<file path="src/rtl/csi2_axis_pkg.sv">
// Shared types and defaults for the CSI-2 pixel to AXI4-Stream bridge.
// Holds the bridge FSM state type, the default geometry, the derived beat
// width / beats-per-line constants and the FIFO entry side-band layout.
package csi2_axis_pkg;

  typedef enum logic [1:0] {
    IDLE   = 2'd0,
    ACTIVE = 2'd1,
    DROP   = 2'd2
  } state_t;

  localparam int unsigned DEF_DATAWIDTH     = 10;
  localparam int unsigned DEF_NUM_OF_PIXELS = 4;
  localparam int unsigned DEF_H_RES         = 1920;
  localparam int unsigned DEF_V_RES         = 1080;
  localparam int unsigned DEF_FIFO_DEPTH    = 16;

  localparam int unsigned W       = DEF_DATAWIDTH * DEF_NUM_OF_PIXELS;
  localparam int unsigned BEATS   = DEF_H_RES / DEF_NUM_OF_PIXELS;
  localparam int unsigned FIFO_AW = $clog2(DEF_FIFO_DEPTH);

  // Side-band bits stored above the pixel data in every FIFO entry,
  // giving an entry layout of {tuser, tlast, data}.
  typedef struct packed {
    logic tuser;
    logic tlast;
  } entry_tag_t;

  function automatic int unsigned beats_per_line(int unsigned h_res, int unsigned npix);
    return h_res / npix;
  endfunction

endpackage

</file>
<file path="src/rtl/csi2_axis_fifo.sv">
// Synchronous first-word-fall-through FIFO.
// The head entry is visible on data_o whenever empty_o is low, so a word
// pushed in cycle N is readable in cycle N+1. Push and pop in the same
// cycle are both accepted even when full; a push into a full FIFO without
// a pop is ignored.
// Ports:
//   clk_i, rst_ni   clock, asynchronous active-low reset
//   push_i, data_i  write request and entry
//   pop_i           remove the head entry (ignored when empty)
//   data_o          head entry
//   empty_o, full_o level flags
module csi2_axis_fifo #(
  parameter int unsigned g_WIDTH = 42,
  parameter int unsigned g_DEPTH = 16
) (
  input  logic               clk_i,
  input  logic               rst_ni,
  input  logic               push_i,
  input  logic [g_WIDTH-1:0] data_i,
  input  logic               pop_i,
  output logic [g_WIDTH-1:0] data_o,
  output logic               empty_o,
  output logic               full_o
);

  localparam int unsigned AW = $clog2(g_DEPTH);
  localparam logic [AW:0] FULL_LEVEL = g_DEPTH[AW:0];

  logic [g_WIDTH-1:0] mem_q [g_DEPTH];
  logic [AW-1:0]      wr_ptr_q;
  logic [AW-1:0]      rd_ptr_q;
  logic [AW:0]        level_q;
  logic               do_push;
  logic               do_pop;

  assign empty_o = (level_q == '0);
  assign full_o  = (level_q == FULL_LEVEL);
  assign do_pop  = pop_i && !empty_o;
  // A pop in the same cycle frees the slot, so a full FIFO still accepts.
  assign do_push = push_i && (!full_o || do_pop);
  assign data_o  = mem_q[rd_ptr_q];

  // Storage, pointers and fill level; pointers wrap naturally (depth is a power of 2).
  always_ff @(posedge clk_i or negedge rst_ni) begin
    if (!rst_ni) begin
      for (int i = 0; i < int'(g_DEPTH); i++) begin
        mem_q[i] <= '0;
      end
      wr_ptr_q <= '0;
      rd_ptr_q <= '0;
      level_q  <= '0;
    end else begin
      if (do_push) begin
        mem_q[wr_ptr_q] <= data_i;
        wr_ptr_q        <= wr_ptr_q + 1'b1;
      end
      if (do_pop) begin
        rd_ptr_q <= rd_ptr_q + 1'b1;
      end
      if (do_push && !do_pop) begin
        level_q <= level_q + 1'b1;
      end else if (do_pop && !do_push) begin
        level_q <= level_q - 1'b1;
      end
    end
  end

endmodule

</file>
<file path="src/rtl/csi2_pixel_to_axis.sv">
// CSI-2 decoder pixel output to AXI4-Stream video master.
// Captures 4-pixel beats while frame and line are valid, delays each beat
// by one in a hold register so the last beat of a line can be tagged with
// TLAST, and buffers beats in a FIFO because the decoder cannot be stalled.
// An overflow drops the rest of the frame until the next frame start.
// Line length and line count are checked and reported on frame_err_o.
// Ports:
//   PARALLEL_CLOCK_I, RESET_n_I            clock, asynchronous active-low reset
//   data_in_i, frame_start_i, frame_end_i,
//   frame_valid_i, line_valid_i            decoder side
//   m_axis_tdata_o/tvalid_o/tready_i/
//   tuser_o/tlast_o                        AXI4-Stream master (TUSER=SOF, TLAST=EOL)
//   overflow_o                             sticky, cleared by the next frame start
//   frame_err_o                            1-cycle geometry error pulse
//   line_count_o                           lines completed in the current frame
module csi2_pixel_to_axis
  import csi2_axis_pkg::*;
#(
  parameter int unsigned g_DATAWIDTH     = 10,
  parameter int unsigned g_NUM_OF_PIXELS = 4,
  parameter int unsigned g_H_RES         = 1920,
  parameter int unsigned g_V_RES         = 1080,
  parameter int unsigned g_FIFO_DEPTH    = 16
) (
  input  logic                                   PARALLEL_CLOCK_I,
  input  logic                                   RESET_n_I,
  input  logic [g_DATAWIDTH*g_NUM_OF_PIXELS-1:0] data_in_i,
  input  logic                                   frame_start_i,
  input  logic                                   frame_end_i,
  input  logic                                   frame_valid_i,
  input  logic                                   line_valid_i,
  output logic [g_DATAWIDTH*g_NUM_OF_PIXELS-1:0] m_axis_tdata_o,
  output logic                                   m_axis_tvalid_o,
  input  logic                                   m_axis_tready_i,
  output logic                                   m_axis_tuser_o,
  output logic                                   m_axis_tlast_o,
  output logic                                   overflow_o,
  output logic                                   frame_err_o,
  output logic [15:0]                            line_count_o
);

  localparam int unsigned BEAT_W       = g_DATAWIDTH * g_NUM_OF_PIXELS;
  localparam logic [15:0] LINE_BEATS_C = 16'(beats_per_line(g_H_RES, g_NUM_OF_PIXELS));
  localparam logic [15:0] BEAT_SAT_C   = LINE_BEATS_C + 16'd1;
  localparam logic [15:0] V_RES_C      = 16'(g_V_RES);

  state_t              state_q, state_d;
  logic [BEAT_W-1:0]   hold_data_q, hold_data_d;
  logic                hold_vld_q, hold_vld_d;
  logic                hold_user_q, hold_user_d;
  logic                first_q, first_d;
  logic [15:0]         beat_cnt_q, beat_cnt_d;
  logic [15:0]         line_cnt_q, line_cnt_d;
  logic                ovf_q, ovf_d;
  logic                err_q, err_d;

  logic                beat;
  logic                push;
  logic                pop;
  entry_tag_t          push_tag;
  entry_tag_t          out_tag;
  logic                fifo_full;
  logic                fifo_empty;
  logic [BEAT_W+1:0]   fifo_dout;

  assign pop = !fifo_empty && m_axis_tready_i;

  // Next-state logic: hold-register forwarding, counters, checks and FSM.
  always_comb begin
    state_d        = state_q;
    hold_data_d    = hold_data_q;
    hold_vld_d     = hold_vld_q;
    hold_user_d    = hold_user_q;
    first_d        = first_q;
    beat_cnt_d     = beat_cnt_q;
    line_cnt_d     = line_cnt_q;
    ovf_d          = ovf_q;
    err_d          = 1'b0;
    push           = 1'b0;
    push_tag.tuser = hold_user_q;
    push_tag.tlast = 1'b0;

    // A frame start opens capture in the same cycle, so its beat is taken.
    beat = ((state_q == ACTIVE) || frame_start_i) && line_valid_i && frame_valid_i;

    // The held beat leaves whenever something happens after it; it closes
    // the line unless the same line continues with a new beat.
    if (hold_vld_q) begin
      push           = 1'b1;
      push_tag.tlast = !beat || frame_start_i;
    end

    if (push && push_tag.tlast) begin
      beat_cnt_d = '0;
      line_cnt_d = line_cnt_q + 16'd1;
      if (beat_cnt_q != LINE_BEATS_C) begin
        err_d = 1'b1;
      end
    end

    if (frame_start_i) begin
      if (state_q == ACTIVE) begin
        err_d = 1'b1;
      end
      state_d    = ACTIVE;
      ovf_d      = 1'b0;
      first_d    = 1'b1;
      beat_cnt_d = '0;
      line_cnt_d = '0;
    end else if ((state_q == ACTIVE) && frame_end_i) begin
      // line_cnt_d already includes a line closed in this same cycle.
      if (line_cnt_d != V_RES_C) begin
        err_d = 1'b1;
      end
      line_cnt_d = '0;
      state_d    = IDLE;
    end

    if (beat) begin
      hold_data_d = data_in_i;
      hold_vld_d  = 1'b1;
      hold_user_d = first_d;
      first_d     = 1'b0;
      if (beat_cnt_d != BEAT_SAT_C) begin
        beat_cnt_d = beat_cnt_d + 16'd1;
      end
    end else if (push) begin
      hold_vld_d = 1'b0;
    end

    // The FIFO discards this push; give up on the rest of the frame.
    if (push && fifo_full && !pop) begin
      ovf_d      = 1'b1;
      state_d    = DROP;
      hold_vld_d = 1'b0;
    end
  end

  // State and pipeline registers.
  always_ff @(posedge PARALLEL_CLOCK_I or negedge RESET_n_I) begin
    if (!RESET_n_I) begin
      state_q     <= IDLE;
      hold_data_q <= '0;
      hold_vld_q  <= 1'b0;
      hold_user_q <= 1'b0;
      first_q     <= 1'b0;
      beat_cnt_q  <= '0;
      line_cnt_q  <= '0;
      ovf_q       <= 1'b0;
      err_q       <= 1'b0;
    end else begin
      state_q     <= state_d;
      hold_data_q <= hold_data_d;
      hold_vld_q  <= hold_vld_d;
      hold_user_q <= hold_user_d;
      first_q     <= first_d;
      beat_cnt_q  <= beat_cnt_d;
      line_cnt_q  <= line_cnt_d;
      ovf_q       <= ovf_d;
      err_q       <= err_d;
    end
  end

  csi2_axis_fifo #(
    .g_WIDTH (BEAT_W + 2),
    .g_DEPTH (g_FIFO_DEPTH)
  ) u_fifo (
    .clk_i   (PARALLEL_CLOCK_I),
    .rst_ni  (RESET_n_I),
    .push_i  (push),
    .data_i  ({push_tag, hold_data_q}),
    .pop_i   (pop),
    .data_o  (fifo_dout),
    .empty_o (fifo_empty),
    .full_o  (fifo_full)
  );

  assign out_tag         = fifo_dout[BEAT_W +: 2];
  assign m_axis_tdata_o  = fifo_dout[BEAT_W-1:0];
  assign m_axis_tuser_o  = out_tag.tuser;
  assign m_axis_tlast_o  = out_tag.tlast;
  assign m_axis_tvalid_o = !fifo_empty;
  assign overflow_o      = ovf_q;
  assign frame_err_o     = err_q;
  assign line_count_o    = line_cnt_q;

endmodule

</file>
<file path="config.mk">
export PLATFORM = ihp-sg13g2
export DESIGN_NAME = csi2_pixel_to_axis
export DESIGN_NICKNAME = d
export VERILOG_FILES = /design/src/rtl/csi2_axis_pkg.sv /design/src/rtl/csi2_axis_fifo.sv /design/src/rtl/csi2_pixel_to_axis.sv
export SDC_FILE = /design/constraint.sdc
export NUM_CORES = 1
export LEC_CHECK = 0
export ABC_AREA = 0
export BUFFER_PORTS_ARGS = -buffer_cell sg13g2_buf_4
export CAP_MARGIN = 20
export CORE_MARGIN = 18
export CORE_UTILIZATION = 35
export DETAILED_ROUTE_END_ITERATION = 10
export PLACE_DENSITY = 0.5
export SLEW_MARGIN = 5
export SYNTH_ARGS = -nofsm -noshare
export SYNTH_HDL_FRONTEND = slang
export SYNTH_HIERARCHICAL = 1
export SYNTH_SLANG_ARGS = --single-unit
</file>
<file path="constraint.sdc">
create_clock -name PARALLEL_CLOCK_I -period 3.4 [get_ports PARALLEL_CLOCK_I]
set_input_delay 0.51 -clock PARALLEL_CLOCK_I [delete_from_list [all_inputs] [get_ports PARALLEL_CLOCK_I]]
set_output_delay 0.51 -clock PARALLEL_CLOCK_I [all_outputs]
set_load 0.005 [all_outputs]
</file>
==> impl_metrics.py <==
metrics = {
    "worst_setup_path": {
        "cp_max_fo": 8,
        "required_ns": 2.89,
        "critPathCaptureType": "primary output",
        "startpoint_type": "register",
        "criticalPathCategory": "reg2out",
        "arrival_ns": 2.36,
    },
    "drt": {
        "wl_um": 133000,
        "wl_per_cell_um": 47.1,
        "first_pass_iters": 4,
        "vias_per_cell": 7.20,
        "antenna_left": 0,
        "vias": 20300,
        "drtIter0Drc": 728,
        "drc_errors": 0,
    },
    "floorplan": {
        "taps": 0,
        "coreArea_mm2": 0.187,
        "die-area_mm2": 0.222,
        "fp.dieW_um": 471,
        "rows": 114,
        "die_y_um": 471,
        "ios": 108,
        "initial_core_util": 0.354,
    },
    "timing": {
        "slew_viol_final": 0,
        "fin_crit_sh": 0.843,
        "tightest_slew_ns": 0.795,
        "finalSetupTns_ns": 0,
        "rsz0062_at_grt": "no",
        "maxSlewHeadroom": 0.683,
        "fin_crit_ns": 2.87,
        "fmax_mhz": 349,
        "finClkSkew_ns": 0.00720,
        "final_hold_viol_count": 0,
        "finalSetupViolCount": 0,
        "drv_fanout": 1,
    },
    "power": {
        "power.share.switching": 0.214,
        "leakagePower_nw": 7820,
        "power_frac_clock": 0.222,
        "combPwrFrac": 0.244,
        "finalPower_mw": 33.7,
        "irDropWorstVdd_v": 0.00613,
        "p_seq_frac": 0.534,
        "p_sw_mw": 7.20,
        "internal_power_mw": 26.4,
        "p_per_area_mw_per_mm2": 473,
    },
    "global_route": {
        "grt_pass1_vias": 23100,
        "grt_pass1_wl_um": 193000,
        "grt_use_total": 0.0766,
        "grt_overflow": 0,
        "grt_antenna_before_repair": 0,
        "grt_max_degree": 17,
    },
    "synth": {
        "synth_area_leaders": "dfrbpq_1, mux2_1, mux4_1",
        "postSynthCellCount": 2418,
        "synth_comb_area_leader": "multiplexers",
        "synth_top_area_cell": "dfrbpq_1",
        "ys_warn_count": 4,
        "ys_ff_latch": 764,
        "synthesis.nets": 2465,
        "ys_types": 41,
        "syn_avg_cell_area_um2": 27.4,
        "yosysSeqAreaShare": 0.565,
        "synth-xor-area-share": 0.00788,
        "synthesis.area_mm2": 0.0663,
        "yosys.area.top_type_share": 0.565,
        "synthMuxAreaShare": 0.280,
        "post_synth_and_or_nand_nor_area_fraction": 0.0479,
        "synth_compound_area_frac": 0.0195,
    },
    "placed_design": {
        "hpwl_um": 97200,
        "gp_congestion": 0.474,
        "placed_cell_area_mm2": 0.0660,
        "place_inst": 2705,
        "io_buffers": 107,
    },
    "flow_run": {
        "drv_cap": 0,
    },
    "clock_network": {
        "post_cts_resized": 0,
        "cts_buffer_depth": 3,
        "clk_latency_ns": 0.35,
        "postCtsSetupRepairBufs": 0,
        "cts_root_buf": "buf_16",
        "htree_levels": 4,
        "cts_made_buffers": 113,
        "clkSinkCount": 764,
        "clk_pin_slew_worst_paths_ns": 0.02,
        "cts_hold_buf": 0,
        "tritoncts": "built",
    },
    "finish": {
        "synthToLayoutAreaGrowth_pct": 7.29,
        "nets": 2867,
        "n_antenna_cell": 0,
        "drive_gt1_frac": 0.0993,
        "final_cells": 2819,
        "fin_area_mm2": 0.0711,
    },
    "min_path": {
        "min_path_type": "reg2reg",
    },
    "run_status": {
        "violations": "max-fanout violations",
        "status": "finished with violations",
    },
}
critical path, stage by stage, from the launching register on:
cell and delay [ns]:
dfrbpq_1 0.29, buf_1 0.30, buf_1 0.34, buf_1 0.40
mux4_1 0.32, a22oi_1 0.09, nand2_1 0.14, buf_4 0.11
worst paths after layout:
path / startpoint / to / slack [ns] / cells after the start
max reg2reg: u_fifo/level_q[1]$_DFFE_PN0P_ / u_fifo/mem_q[343]$_DFFE_PN0P_ / 0.86 / 11
max: u_fifo/rd_ptr_q[0]$_DFFE_PN0P_ / m_axis_tdata_o[34] / 0.53 / 7
min in group asynchronous: RESET_n_I / u_fifo/mem_q[646]$_DFFE_PN0P_ / 0.39 / 1
min: beat_cnt_q[15]$_DFF_PN0_ / beat_cnt_q[15]$_DFF_PN0_ / 0.31 / 1
min reg2reg: beat_cnt_q[15]$_DFF_PN0_ / beat_cnt_q[15]$_DFF_PN0_ / 0.31 / 1
max in group asynchronous: RESET_n_I / u_fifo/mem_q[632]$_DFFE_PN0P_ / 1.96 / 5
cells in the mapped netlist, drive strengths merged:
cell	n
nor2	100
nand2b	38
nor4	25
nand3b	6
or2	5
a21o	12
a21oi	21
nand4	11
a221oi	8
xor2	17
xnor2	19
nand2	66
and2	5
o21ai	32
nor3	14
and4	5
buf	259
mux2	722
and3	3
or4	2
nand3	52
inv	15
mux4	144
a22oi	50
nor2b	23
dfrbpq	764
power groups by stage:
stage	Sequential (mW)	Clock, mW	Combinational (mW)
2_1_floorplan	17.5	0	6.23
5_1_grt	18.2	7.87	8.93
4_1_cts	18.0	7.54	8.38
3_5_place_dp	18.1	0	8.35
6_report	18.0	7.47	8.21
3_3_place_gp	18.0	0	8.31
metal layers:
metal / wire (um) / vias up / share of wire / GRT usage
Metal3: 65400 / 128 / 0.49 / 0.138
Metal5: 0 / - / 0 / 0
Metal1: - / 10300 / - / -
Metal4: 1230 / 0 / 0.0093 / 0.000729
Metal2: 66100 / 9840 / 0.50 / 0.170
final cells by class:
type,instances,area (um^2)
fillers,10900,116000
flip-flops and latches,764,37400
multi-input cells,1380,23600
clock buffers,113,5130
repair buffers,546,4880
inverters,15,96.2
clock inverters,1,10.9
registers in the layout (all words and copies together), names as in the netlist:
| signal | flops |
|---|---|
| hold_user_q | 1 |
| u_fifo/level_q | 5 |
| line_count_o | 16 |
| state_q | 2 |
| overflow_o | 1 |
| u_fifo/rd_ptr_q | 4 |
| beat_cnt_q | 16 |
| frame_err_o | 1 |
| u_fifo/mem_q | 672 |
| hold_data_q | 40 |
| u_fifo/wr_ptr_q | 4 |
| hold_vld_q | 1 |
| first_q | 1 |
cell families after synthesis:
family	Yosys count
buf+inv	274
xor+xnor	36
simple gates	355
mux	866
flops	764
compound gates	123
stage by stage:
step | hold slack [ns] | setup WS, ns | utilization
3_3_place_gp | 0.285 | 0.839 | 0.352
2_1_floorplan | 0.270 | 1.79 | -
3_5_place_dp | 0.294 | 0.846 | 0.352
5_1_grt | 0.253 | 0.299 | 0.380
4_1_cts | 0.248 | 0.423 | 0.380
6_report | 0.305 | 0.535 | 0.380
cells in the final DEF (no fill, tap or decap), drive strengths merged, types with 19 or more instances in the layout:
cell	n
nor2	100
mux4	144
xnor2	19
a21oi	21
nor4	25
dfrbpq	764
nand2b	38
buf	659
mux2	722
o21ai	32
nand2	66
nor2b	23
a22oi	50
nand3	52
(Power assumes the default switching activity.)
